`config.mk`:
```
export PLATFORM = ihp-sg13g2
export DESIGN_NAME = sort_frame_loader
export DESIGN_NICKNAME = d
export VERILOG_FILES = /design/src/rtl/sort_pkg.sv /design/src/rtl/sort_frame_packer.sv /design/src/rtl/sort_frame_loader.sv
export SDC_FILE = /design/constraint.sdc
export NUM_CORES = 1
export LEC_CHECK = 0
export BUFFER_PORTS_ARGS = -buffer_cell sg13g2_buf_2
export CAP_MARGIN = 20
export CORE_MARGIN = 20
export CORE_UTILIZATION = 54
export DETAILED_ROUTE_END_ITERATION = 6
export PLACE_DENSITY = 0.79
export SETUP_SLACK_MARGIN = 0.4
export SYNTH_ARGS = -nofsm -noshare
export SYNTH_HDL_FRONTEND = slang
export SYNTH_HIERARCHICAL = 1
export SYNTH_SLANG_ARGS = --single-unit
```
`constraint.sdc`:
```
create_clock -name CLK -period 1.1 [get_ports CLK]
set_clock_uncertainty 0.05 [all_clocks]
set_input_delay 0.11 -clock CLK [delete_from_list [all_inputs] [get_ports CLK]]
set_output_delay 0.11 -clock CLK [all_outputs]
set_load 0.02 [all_outputs]
```
`src/rtl/sort_pkg.sv`:
```
// Shared types and defaults for the min/max sort comparator and its frame loader.
// Latency: n/a (declarations only).
// Backpressure: n/a.
// Ports: none; provides sfl_state_t, default DATA_WIDTH/NUM_INPUTS and an index-width helper.
package sort_pkg;

  localparam int SORT_DATA_WIDTH = 16;
  localparam int SORT_NUM_INPUTS = 8;

  typedef enum logic [1:0] {
    FILL = 2'd0,
    LOAD = 2'd1,
    RUN  = 2'd2,
    HOLD = 2'd3
  } sfl_state_t;

  // Width of a lane index; a single-lane frame still gets one bit so vectors stay legal.
  function automatic int sort_idx_width(input int n);
    return (n > 1) ? $clog2(n) : 1;
  endfunction

endpackage

```
`src/rtl/sort_frame_packer.sv`:
```
// Packs accepted words lane by lane into the comparator DIN vector, tracking the lane index.
// Latency: a word written at an edge appears on o_din right after that edge.
// Backpressure: none of its own; i_wr is the upstream handshake decided by the top level.
// Ports: i_clk, i_rst_n (sync, active-low), i_wr (word accepted), i_dat (word),
//        o_first (next word is lane 0), o_last (next word is the final lane), o_din (packed frame).
module sort_frame_packer
  import sort_pkg::*;
#(
  parameter int DATA_WIDTH = SORT_DATA_WIDTH,
  parameter int NUM_INPUTS = SORT_NUM_INPUTS
) (
  input  logic                             i_clk,
  input  logic                             i_rst_n,
  input  logic                             i_wr,
  input  logic [DATA_WIDTH-1:0]            i_dat,
  output logic                             o_first,
  output logic                             o_last,
  output logic [DATA_WIDTH*NUM_INPUTS-1:0] o_din
);

  localparam int IW = sort_idx_width(NUM_INPUTS);
  localparam logic [IW-1:0] LAST_IDX = IW'(NUM_INPUTS - 1);

  logic [IW-1:0]                    r_idx;
  logic [DATA_WIDTH*NUM_INPUTS-1:0] r_din;
  logic [NUM_INPUTS-1:0]            w_lane_we;

  // One-hot lane write enable from the current index.
  always_comb begin
    w_lane_we = '0;
    for (int k = 0; k < NUM_INPUTS; k++) begin
      w_lane_we[k] = i_wr && (r_idx == IW'(k));
    end
  end

  // The index wraps to 0 on the final lane, so a completed (or abandoned)
  // frame always leaves the packer ready for lane 0 without an extra clear.
  // Lanes are never cleared between frames; each is overwritten in turn.
  always_ff @(posedge i_clk) begin
    if (!i_rst_n) begin
      r_idx <= '0;
      r_din <= '0;
    end else begin
      if (i_wr) begin
        r_idx <= (r_idx == LAST_IDX) ? '0 : r_idx + 1'b1;
      end
      for (int k = 0; k < NUM_INPUTS; k++) begin
        if (w_lane_we[k]) begin
          r_din[k*DATA_WIDTH +: DATA_WIDTH] <= i_dat;
        end
      end
    end
  end

  assign o_first = (r_idx == '0);
  assign o_last  = (r_idx == LAST_IDX);
  assign o_din   = r_din;

endmodule

```
`src/rtl/sort_frame_loader.sv`:
```
// Feeds one frame of NUM_INPUTS words to the sort comparator, launches it and returns the min/max.
// Latency: result valid 3 cycles after the last input handshake; frame period >= NUM_INPUTS+4.
// Backpressure: IN_READY only in FILL; a pending result holds until RES_READY, stalling input.
// Ports: CLK, RST_N (sync, active-low); IN_VALID/IN_READY/IN_DATA/MODE_IN word stream;
//        CMP_RST_N/CMP_MODE/CMP_DIN/CMP_DOUT/CMP_DONE comparator side;
//        RES_VALID/RES_READY/RES_DATA/RES_MODE result stream; TIMEOUT_ERR abandon pulse.
module sort_frame_loader
  import sort_pkg::*;
#(
  parameter int DATA_WIDTH     = SORT_DATA_WIDTH,
  parameter int NUM_INPUTS     = SORT_NUM_INPUTS,
  parameter int TIMEOUT_CYCLES = 15
) (
  input  logic                             CLK,
  input  logic                             RST_N,
  input  logic                             IN_VALID,
  output logic                             IN_READY,
  input  logic [DATA_WIDTH-1:0]            IN_DATA,
  input  logic                             MODE_IN,
  output logic                             CMP_RST_N,
  output logic                             CMP_MODE,
  output logic [DATA_WIDTH*NUM_INPUTS-1:0] CMP_DIN,
  input  logic [DATA_WIDTH-1:0]            CMP_DOUT,
  input  logic                             CMP_DONE,
  output logic                             RES_VALID,
  input  logic                             RES_READY,
  output logic [DATA_WIDTH-1:0]            RES_DATA,
  output logic                             RES_MODE,
  output logic                             TIMEOUT_ERR
);

  localparam int CW = $clog2(TIMEOUT_CYCLES + 1);
  // The counter is cleared on RUN entry and checked before incrementing, so
  // hitting LAST at an edge means TIMEOUT_CYCLES RUN cycles have elapsed.
  localparam logic [CW-1:0] CNT_LAST = CW'(TIMEOUT_CYCLES - 1);

  sfl_state_t            r_state;
  logic                  r_in_ready;
  logic                  r_cmp_rst_n;
  logic                  r_mode;
  logic                  r_res_valid;
  logic [DATA_WIDTH-1:0] r_res_data;
  logic                  r_timeout_err;
  logic [CW-1:0]         r_cnt;

  logic                  w_accept;
  logic                  w_first;
  logic                  w_last;

  // r_in_ready is only ever high in FILL, so it alone qualifies the handshake.
  assign w_accept = IN_VALID && r_in_ready;

  sort_frame_packer #(
    .DATA_WIDTH (DATA_WIDTH),
    .NUM_INPUTS (NUM_INPUTS)
  ) u_packer (
    .i_clk   (CLK),
    .i_rst_n (RST_N),
    .i_wr    (w_accept),
    .i_dat   (IN_DATA),
    .o_first (w_first),
    .o_last  (w_last),
    .o_din   (CMP_DIN)
  );

  always_ff @(posedge CLK) begin
    if (!RST_N) begin
      r_state       <= FILL;
      r_in_ready    <= 1'b0;
      r_cmp_rst_n   <= 1'b0;
      r_mode        <= 1'b0;
      r_res_valid   <= 1'b0;
      r_res_data    <= '0;
      r_timeout_err <= 1'b0;
      r_cnt         <= '0;
    end else begin
      r_timeout_err <= 1'b0;
      case (r_state)
        FILL: begin
          r_in_ready <= 1'b1;
          if (w_accept) begin
            if (w_first) begin
              r_mode <= MODE_IN;
            end
            if (w_last) begin
              r_in_ready <= 1'b0;
              r_state    <= LOAD;
            end
          end
        end
        LOAD: begin
          // Comparator has loaded DIN while held in reset; release it now.
          r_cmp_rst_n <= 1'b1;
          r_cnt       <= '0;
          r_state     <= RUN;
        end
        RUN: begin
          // A result arriving on the last allowed cycle still wins over the timeout.
          if (CMP_DONE) begin
            r_res_data  <= CMP_DOUT;
            r_res_valid <= 1'b1;
            r_cmp_rst_n <= 1'b0;
            r_state     <= HOLD;
          end else if (r_cnt == CNT_LAST) begin
            r_timeout_err <= 1'b1;
            r_cmp_rst_n   <= 1'b0;
            r_in_ready    <= 1'b1;
            r_state       <= FILL;
          end else begin
            r_cnt <= r_cnt + 1'b1;
          end
        end
        HOLD: begin
          if (RES_READY) begin
            r_res_valid <= 1'b0;
            r_in_ready  <= 1'b1;
            r_state     <= FILL;
          end
        end
        default: begin
          r_state <= FILL;
        end
      endcase
    end
  end

  assign IN_READY    = r_in_ready;
  assign CMP_RST_N   = r_cmp_rst_n;
  assign CMP_MODE    = r_mode;
  assign RES_VALID   = r_res_valid;
  assign RES_DATA    = r_res_data;
  assign RES_MODE    = r_mode;
  assign TIMEOUT_ERR = r_timeout_err;

endmodule

```
==> metrics, run 1 <==
worst-skew pair later-pin latency 0.37 ns; commonest non-fill, non-tap cells in the layout buf_8 (214), buf_1 (204), tiehi (158); NumNets Final 1308; TritonCTS clock tree done; combinational power share 0.050; first-pass GRT wire length 57230 um; Unique masters post-synth 35; max-fanout violation count 1; # IOs 188; DRT antenna net count 0; die area about 39000 um^2; core area 24470 um^2; CP Launch Type flip-flop; RSZ-0062 raised after global routing true; Sink Count 158; top cells by area, synth dfrbpq_1 (57%), mux2_1 (15%), and2_1 (8.7%), nand3_1 (2.6%), buf_8 (2.3%); CTS Buffer Depth 3; Post-Syn Area 13570 um^2; max-slew violations 0; Seq cells post-synth 158; f_max approximately 880 MHz; Worst setup EP type flip-flop; Worst Min Path Start CMP_DONE; WHS Endpoint TIMEOUT_ERR; WL/cell 37.13 um; largest net degree at the start of global routing 17; drt first-iter violations 815; Residual DRC 0; worst hold-check path type primary input to flip-flop; pwr dens roughly 660 nW/um^2; Clock power frac 0.428; Max-slew headroom 0.8722; Clock transition at path regs 0.03 ns; initial antenna violation count 0; cell taking the most area after synthesis dfrbpq_1; Seq/Total Area, Yosys 0.5702; Int Pwr 12.57 mW; Die Ht 198.5 um; failing checks fanout limit, setup timing; Die Wd 198.5 um; via count 7700; number of port buffers 187; GRT Resource Usage Total 0.1332; run status complete, but fails checks; kind of critical path flip-flop to flip-flop; commonest non-fill, non-tap cell in the layout buf_8; Reg-to-Reg Start IN_READY; Psw approximately 2.6 mW; total negative setup slack -0.2290 ns; Yosys Warn Count 4; Ant. Diodes 0; Syn Area/Cell roughly 21 um^2; share of cells above drive strength 1 0.4154; r2r endpoint u_packer/o_din[32]; Initial Util 0.5546; DRT Wirelength 47190 um; TritonCTS Buffers 49; total power ~15 mW; worst path cell trace and2_2 > nor2b_2 > nand2_2 > buf_8 > buf_16 > mux2_1; Root Buffer buf_8; fin crit share 1.033; minimum clock period 1.137 ns; TAP cells 0; placed wire-length estimate about 21000 um; Hold Path Cell Cnt 3; Area Growth Syn to Fin 68.56%; switching fraction of total power 0.1735; cells after synthesis about 650; r2r setup slk -0.04 ns; Arrival @ worst endpoint 1.34 ns; router iterations before antenna repair 5; H-Tree Depth 5; vias in the first global route 6941; slowest stage cell on the critical path dfrbpq_2; max cap viols 0; Crit Path Max Fanout 6; post-synth top area share 0.5702; routability congestion estimate from global placement roughly 0.57; R2R depth 6; Lkg Pwr 428.8 nW; VDD IR-drop max 0.005928 V; grt total ovfl 0; DR vias/cell 6.058; CP peak stage delay roughly 0.19 ns; Final WS setup -0.03675 ns; # rows 41; Hold Fails Final Rpt 0; Worst-Margin Slew 0.3206 ns; final setup violating endpoints 17; Worst EP required 1.30 ns; Seq pwr share 0.521
[how the worst max path moves through the flow]
stage                          endpoint  slack (ns)     start  depth (start not counted)
global placement    u_packer/o_din[109]       0.003     RST_N                          5
finish               u_packer/o_din[32]       -0.04  IN_READY                          6
detailed placement  u_packer/o_din[112]       -0.02     RST_N                          5
floorplan            u_packer/o_din[54]        0.04  IN_READY                          7
CTS                  u_packer/o_din[36]        0.08  IN_READY                          6
global route         u_packer/o_din[32]       -0.05  IN_READY                          6
[layout make-up]
cell class,instances,area [um^2]
sequential,158,8023
timing repair buffer,481,7123
multi-input combinational,400,4933
fill,469,1595
clock buffer,50,1511
tie,158,1147
inverter,22,130.6
clock inverter,2,10.89
[critical path, delay by kind of cell, from the launching register on]
family                 cells  cell delay [ns]
buffers and inverters      2             0.20
AND/OR/NAND/NOR            3             0.41
multiplexers               1             0.15
flip-flops                 1             0.19
[flip-flops by register name (all words and copies together) (netlist names)]
| register | flops |
|---|---|
| u_packer/o_din | 128 |
| RES_DATA | 16 |
| r_cnt | 4 |
| u_packer/r_idx | 3 |
| r_state | 2 |
| CMP_MODE | 1 |
| CMP_RST_N | 1 |
| IN_READY | 1 |
| RES_VALID | 1 |
| TIMEOUT_ERR | 1 |
[power by group through the flow]
stage	Combinational, mW	Clock [mW]	Sequential [mW]
CTS	0.636	6.28	7.92
finish	0.763	6.51	7.93
detailed placement	0.475	0	7.94
floorplan	0.302	0	7.96
global placement	0.470	0	7.94
global route	0.802	6.75	7.93
[metrics by stage]
step,instances,setup slack [ns],util,instance area [um^2],hold WS [ns]
5_1_grt,1271,-0.05081,0.9348,22880,0.02338
3_5_place_dp,1009,-0.02434,0.6661,16300,0.2330
6_report,1271,-0.03675,0.9348,22880,0.03368
2_1_floorplan,804,0.03969,-,14900,0.1444
3_3_place_gp,1009,0.002584,0.6661,16300,0.2252
4_1_cts,1185,0.08285,0.8947,21900,0.004384
[Yosys cell counts]
cell type,number
dfrbpq_1,158
and2_1,130
mux2_1,112
nand3_1,39
buf_1,22
inv_1,22
o21ai_1,21
nand2_1,19
buf_2,17
a21oi_1,15
buf_8,13
nand2_2,11
a21oi_2,10
buf_4,10
nor2_1,8
nor3_1,8
buf_16,4
nor2b_2,4
nand2b_1,3
nand4_1,3
nor2b_1,2
nor4_1,2
tiehi,2
xnor2_1,2
a21o_1,1
a221oi_1,1
a22oi_1,1
and3_1,1
and4_1,1
nand3b_1,1
nor2_2,1
nor4_2,1
or2_1,1
or3_1,1
xor2_1,1
[metal layers]
metal	vias up	routed length, um	GRT usage
Metal5	-	15	0
Metal1	3356	-	-
Metal2	3838	25780	0.3665
Metal4	4	4022	0.008303
Metal3	502	17380	0.1812
[cell families after synthesis]
logic type,count (synthesis),share of synthesized area
AND/OR/NAND/NOR,236,0.1596
flip-flops,158,0.5702
multiplexers,112,0.1497
buffers and inverters,88,0.07860
AO/OA/AOI/OAI,49,0.03756
XOR/XNOR,3,0.003208
other,2,0.001069
[timing repair]
item	4_1_cts	5_1_grt
setup buffers	104	86
setup endpoints to repair	308	308
gates resized for setup	387	43
hold buffers	20	0
pin swaps	35	40
hold endpoints to repair	21	0
No activity file was read; power rests on OpenSTA's default activity.
==> run 2, diff against run 1 <==
--- a/config.mk
+++ b/config.mk
@@ -10,6 +10,7 @@
 export CORE_MARGIN = 20
 export CORE_UTILIZATION = 54
 export DETAILED_ROUTE_END_ITERATION = 6
+export HOLD_SLACK_MARGIN = 0.06
 export PLACE_DENSITY = 0.79
 export SETUP_SLACK_MARGIN = 0.4
 export SYNTH_ARGS = -nofsm -noshare
==> run 2 against run 1 <==
Cell count up 0.39%. Die area unchanged. Sequential share of layout area down 0.14 points. Maximum frequency down 4.2%. Total power about the same. Clock power about the same. Worst hold slack better by 0.017 ns. The flow still finishes with violations (fanout limit, setup timing).
==> metrics, run 2 (synthesis results as in run 1) <==
run status complete, but fails checks (unchanged); failing checks fanout limit, setup timing (unchanged); max FFs per register 128 (unchanged); router iterations before antenna repair 5 (unchanged); Die Ht 198.5 um (unchanged); Crit Path Max Fanout 8 (was 6); f_max 843.0 MHz (was 879.7 MHz); drt first-iter violations 955 (was 815); NumNets Final 1313 (was 1308); first-pass GRT wire length 58780 um (was 57230 um); TritonCTS clock tree done (unchanged); Metal4 routed WL 5395 um (was 4022 um); # IOs 188 (unchanged); CTS Buffer Depth 3 (unchanged); max-fanout violation count 1 (unchanged); worst path cell trace and2_2 > buf_8 > nand4_1 > buf_4 > buf_4 > nand3_1 > o21ai_1 (was and2_2 > nor2b_2 > nand2_2 > buf_8 > buf_16 > mux2_1); minimum clock period 1.186 ns (was 1.137 ns); TAP cells 0 (unchanged); VDD IR-drop max 0.006280 V (was 0.005928 V); Multi-input gate area 4904 um^2 (was 4933 um^2); Hold Fails Final Rpt 0 (unchanged); via count 7980 (was 7700); DR vias/cell 6.254 (was 6.058); Area Growth Syn to Fin 69.26% (was 68.56%); routability congestion estimate from global placement 0.5724 (unchanged); Place WS -0.02434 ns (unchanged); DR top layer Metal5 (unchanged); pwr dens 662.3 nW/um^2 (was 664.5 nW/um^2); Clock transition at path regs 0.03 ns (about the same); Max-slew headroom 0.8821 (was 0.8722); initial antenna violation count 0 (unchanged); H-Tree Depth 5 (unchanged); kind of critical path flip-flop to flip-flop (unchanged); RSZ-0062 raised after global routing true (unchanged); number of port buffers 187 (unchanged); worst-skew pair later-pin latency 0.37 ns (about the same); GRT Resource Usage Total 0.1370 (was 0.1332); CP Launch Type flip-flop (unchanged); DRT antenna net count 0 (unchanged); slowest stage cell on the critical path dfrbpq_2 (unchanged); grt total ovfl 0 (unchanged); Metal3 wire len 17440 um (was 17380 um); Root Buffer buf_8 (unchanged); core area 24470 um^2 (unchanged); critical path's most frequent cell buf_4; Layout Utilization 0.9387 (was 0.9348); CP peak stage delay 0.19 ns (about the same); WL/cell 38.12 um (was 37.13 um); max cap viols 0 (unchanged); TritonCTS Buffers 49 (unchanged); Arrival @ worst endpoint 1.36 ns (was 1.34 ns); Residual DRC 0 (unchanged); commonest non-fill, non-tap cells in the layout buf_8 (212), buf_1 (207), tiehi (158) (was buf_8 (214), buf_1 (204), tiehi (158)); R2R depth 7 (was 6); largest net degree at the start of global routing 17 (unchanged); wire length on Metal2 25790 um (was 25780 um); Worst EP required 1.27 ns (was 1.30 ns); final setup violating endpoints 13 (was 17); vias in the first global route 6916 (was 6941); # rows 41 (unchanged); commonest non-fill, non-tap cell in the layout buf_8 (unchanged); Final WS setup -0.08623 ns (was -0.03675 ns); share of cells above drive strength 1 0.4075 (was 0.4154); Worst-Margin Slew 0.2955 ns (was 0.3206 ns); DRT Wirelength 48650 um (was 47190 um); Lkg Pwr 429.1 nW (was 428.8 nW); Sink Count 158 (unchanged); FILL cells 450 (was 469); die area 39420 um^2 (unchanged); fin crit share 1.078 (was 1.033); Hold Path Cell Cnt 4 (was 3); hold buffers post-CTS 25 (was 20); max-slew violations 0 (unchanged); Die Wd 198.5 um (unchanged); placed wire-length estimate 21130 um (unchanged); Initial Util 0.5546 (unchanged); Register Area 8023 um^2 (unchanged); Worst setup EP type flip-flop (unchanged); Ant. Diodes 0 (unchanged); worst hold-check path type primary input to flip-flop (unchanged)
run 2: worst paths after layout:
path	from	end	slack (ns)
max reg2reg	IN_READY	u_packer/o_din[120]	-0.09
min reg2reg	u_packer/o_din[124]	u_packer/o_din[124]	0.29
min	RST_N	TIMEOUT_ERR	0.05
max	IN_READY	u_packer/o_din[120]	-0.09
run 2: cell type report:
type                       instances  area share
tie                              158     0.04991
clock buffer                      50     0.06579
sequential                       158      0.3492
multi-input combinational        400      0.2135
timing repair buffer             486      0.3156
clock inverter                     2   0.0004739
inverter                          22    0.005528
run 2: worst max-delay path: cells and delay by family (launching register included):
family                 cells  cell delay, ns
buffers and inverters      3            0.36
AOI/OAI and AO/OA          1            0.12
DFF                        1            0.19
and+or+nand+nor            3            0.32
run 2: through the flow:
stage	area, um^2	TNS, ns	hold slack [ns]	power (mW)	std cells
final	22970	-0.2330	0.05111	15.22	1276
after global routing	22970	-2.667	0.03898	15.45	1276
after CTS	21980	0	0.03847	14.85	1190
after detailed placement	16300	-0.09632	0.2330	8.417	1009
after global placement	16300	0	0.2252	8.411	1009
after floorplan	14900	0	0.1444	8.264	804
run 2: timing repair:
action | 4_1_cts | 5_1_grt
pin swaps | 35 | 40
resized for setup | 387 | 39
hold endpoints to repair | 33 | 1
endpoints found under the setup margin | 308 | 308
setup buffers | 104 | 86
run 2: where the power goes:
group / switching [mW] / total (mW) / internal (mW)
clock: 2.19 / 6.52 / 4.33
sequential: 0.0388 / 7.93 / 7.89
combinational: 0.424 / 0.772 / 0.347
run 2: routing by layer:
layer	track usage	up-vias
Metal5	0	-
Metal4	0.008303	8
Metal2	0.3842	3934
Metal1	-	3362
Metal3	0.1806	676
==> run 3, diff against run 2 <==
--- a/config.mk
+++ b/config.mk
@@ -11,7 +11,7 @@
 export CORE_UTILIZATION = 54
 export DETAILED_ROUTE_END_ITERATION = 6
 export HOLD_SLACK_MARGIN = 0.06
-export PLACE_DENSITY = 0.79
+export PLACE_DENSITY_LB_ADDON = 0.05
 export SETUP_SLACK_MARGIN = 0.4
 export SYNTH_ARGS = -nofsm -noshare
 export SYNTH_HDL_FRONTEND = slang
==> run 3 against run 2 <==
The run still ends with fanout limit, setup timing unresolved. Clock power increased by 2%. Routed wire length grew 11%. Sequential share of layout area fell by 0.61 points. Core utilization rose by 1.6 points. Maximum frequency down 0.84%. First-iteration DRC count increased by 20%. Die area unchanged. Setup slack got worse by 0.010 ns. Total power increased by 1.3%. Critical endpoint is now u_packer/o_din[45].
==> metrics, run 3 (synthesis results as in run 1) <==
run status complete, but fails checks (unchanged); failing checks fanout limit, setup timing (unchanged); CP Launch Type flip-flop (unchanged); Worst setup EP type flip-flop (unchanged); router iterations before antenna repair 5 (unchanged); max FFs per register 128 (unchanged); Worst EP required 1.30 ns (was 1.27 ns); grt total ovfl 0 (unchanged); vias in the first global route 7110 (was 6916); Metal2 Track Usage GR 0.3850 (was 0.3842); Arrival @ worst endpoint 1.40 ns (was 1.36 ns); GR Metal3 Demand/Resource 0.1881 (was 0.1806); Clock transition at path regs 0.03 ns (about the same); worst hold-check path type primary input to flip-flop (unchanged); routability congestion estimate from global placement 0.5959 (was 0.5724); combinational power share 0.056 (was 0.051); commonest non-fill, non-tap cells in the layout buf_8 (233), buf_1 (190), tiehi (158) (was buf_8 (212), buf_1 (207), tiehi (158)); initial antenna violation count 0 (unchanged); pwr dens 659.4 nW/um^2 (was 662.3 nW/um^2); drt first-iter violations 1144 (was 955); Max-slew headroom 0.8891 (was 0.8821); Seq pwr share 0.514 (was 0.521); non-filler instance count after layout 1292 (was 1276); slowest stage cell on the critical path dfrbpq_2 (unchanged); CTS Buffer Depth 3 (unchanged); WL/cell 41.83 um (was 38.12 um); DRT antenna net count 0 (unchanged); Root Buffer buf_8 (unchanged); largest net degree at the start of global routing 17 (unchanged); Place WS -0.04458 ns (was -0.02434 ns); Die Wd 198.5 um (unchanged); via count 8421 (was 7980); minimum clock period 1.196 ns (was 1.186 ns); Initial Util 0.5546 (unchanged); H-Tree Depth 5 (unchanged); # rows 41 (unchanged); NumNets Final 1328 (was 1313); max-slew violations 0 (unchanged); Clock power frac 0.430 (was 0.428); Crit Path Max Fanout 4 (was 8); VDD IR-drop max 0.009676 V (was 0.006280 V); fin crit share 1.087 (was 1.078); Inst Count DP 1016 (was 1009); TritonCTS clock tree done (unchanged); DRT Wirelength 54050 um (was 48650 um); kind of critical path flip-flop to flip-flop (unchanged); Global Route Metal4 Usage 0.01228 (was 0.008303); Die Ht 198.5 um (unchanged); first-pass GRT wire length 60010 um (was 58780 um); f_max 836.0 MHz (was 843.0 MHz); # IOs 188 (unchanged); switching fraction of total power 0.1806 (was 0.1741); share of cells above drive strength 1 0.4249 (was 0.4075); DR vias/cell 6.518 (was 6.254); number of port buffers 187 (unchanged); max-fanout violation count 1 (unchanged); Worst-Margin Slew 0.2780 ns (was 0.2955 ns); Residual DRC 0 (unchanged); die area 39420 um^2 (unchanged); commonest non-fill, non-tap cell in the layout buf_8 (unchanged); TritonCTS Buffers 49 (unchanged); worst-skew pair later-pin latency 0.38 ns (was 0.37 ns); Hold Fails Final Rpt 0 (unchanged); placed wire-length estimate 22900 um (was 21130 um); FILL cells 363 (was 450); Ant. Diodes 0 (unchanged); core area 24470 um^2 (unchanged); total negative setup slack -2.357 ns (was -0.2330 ns); GRT Resource Usage Total 0.1401 (was 0.1370); max cap viols 0 (unchanged); Int Pwr 12.63 mW (was 12.57 mW); Lkg Pwr 427.1 nW (was 429.1 nW); Sink Count 158 (unchanged); CP peak stage delay 0.19 ns (about the same); worst path cell trace and2_2 > buf_1 > nor2b_2 > nand2_2 > buf_8 > buf_8 > mux2_1 (was and2_2 > buf_8 > nand4_1 > buf_4 > buf_4 > nand3_1 > o21ai_1); busiest grt layer Metal2 (unchanged); Final WS setup -0.09623 ns (was -0.08623 ns); RSZ-0062 raised after global routing true (unchanged); final setup violating endpoints 78 (was 13); TAP cells 0 (unchanged); Psw 2.783 mW (was 2.649 mW); Area Growth Syn to Fin 72.18% (was 69.26%); critical path's most frequent cell buf_8 (was buf_4)
==> run 3: cell types whose count changed in the layout (fill, tap and decap cells not counted), sizes merged <==
cell / change
dlygate4sd2: -1
dlygate4sd3: +11
buf: +6
==> run 3: worst max-delay path: cells and delay by family (launching register included) <==
kind          cells  cell delay [ns]
buf+inv           3             0.26
flops             1             0.19
mux               1             0.15
simple gates      3             0.41
==> run 3: what timing repair did <==
action	in CTS	in global routing
setup buffers	99	89
setup endpoints to repair	308	308
gates cloned	0	0
pin swaps	37	48
resized for setup	359	71
endpoints found under the hold margin	80	0
hold buffers	35	0
==> run 3: cell type report <==
cell class              count  area [um^2]  area share
multi-input cells         400         4930      0.2109
repair buffers            501         7615      0.3258
tie cells                 158         1147     0.04906
clock buffers              51         1519     0.06498
clock inverters             2        10.89   0.0004658
inverters                  22        130.6    0.005590
flip-flops and latches    158         8020      0.3431
==> run 3: worst paths after layout <==
check,from,end,slack [ns],cells after the start
max,IN_READY,u_packer/o_din[45],-0.1,7
min,CMP_DONE,r_cnt[2],0.16,6
max reg2reg,IN_READY,u_packer/o_din[45],-0.1,7
min reg2reg,RES_DATA[3],RES_DATA[3],0.31,2
==> run 3: power groups by stage <==
stage,combinational [mW],sequential (mW),clock [mW]
final,0.859,7.92,6.63
after global placement,0.515,7.94,0
after floorplan,0.302,7.96,0
after global routing,0.893,7.92,6.82
after detailed placement,0.522,7.94,0
after CTS,0.703,7.92,6.31
==> run 3: stage by stage <==
step           power (mW)  hold slack [ns]  utilization  instance area (um^2)
6_report            15.41           0.1596       0.9549                 23370
5_1_grt             15.64           0.1494       0.9549                 23370
4_1_cts             14.94          0.07685       0.9084                 22230
3_5_place_dp        8.464           0.2316       0.6771                 16570
3_3_place_gp        8.455           0.2252       0.6771                 16570
2_1_floorplan       8.264           0.1444            -                 14900
==> run 3: routing by layer <==
metal,share of wire,wire length [um]
Metal4,0.12,6340
Metal2,0.51,27810
Metal3,0.37,19840
Metal5,0.0012,66
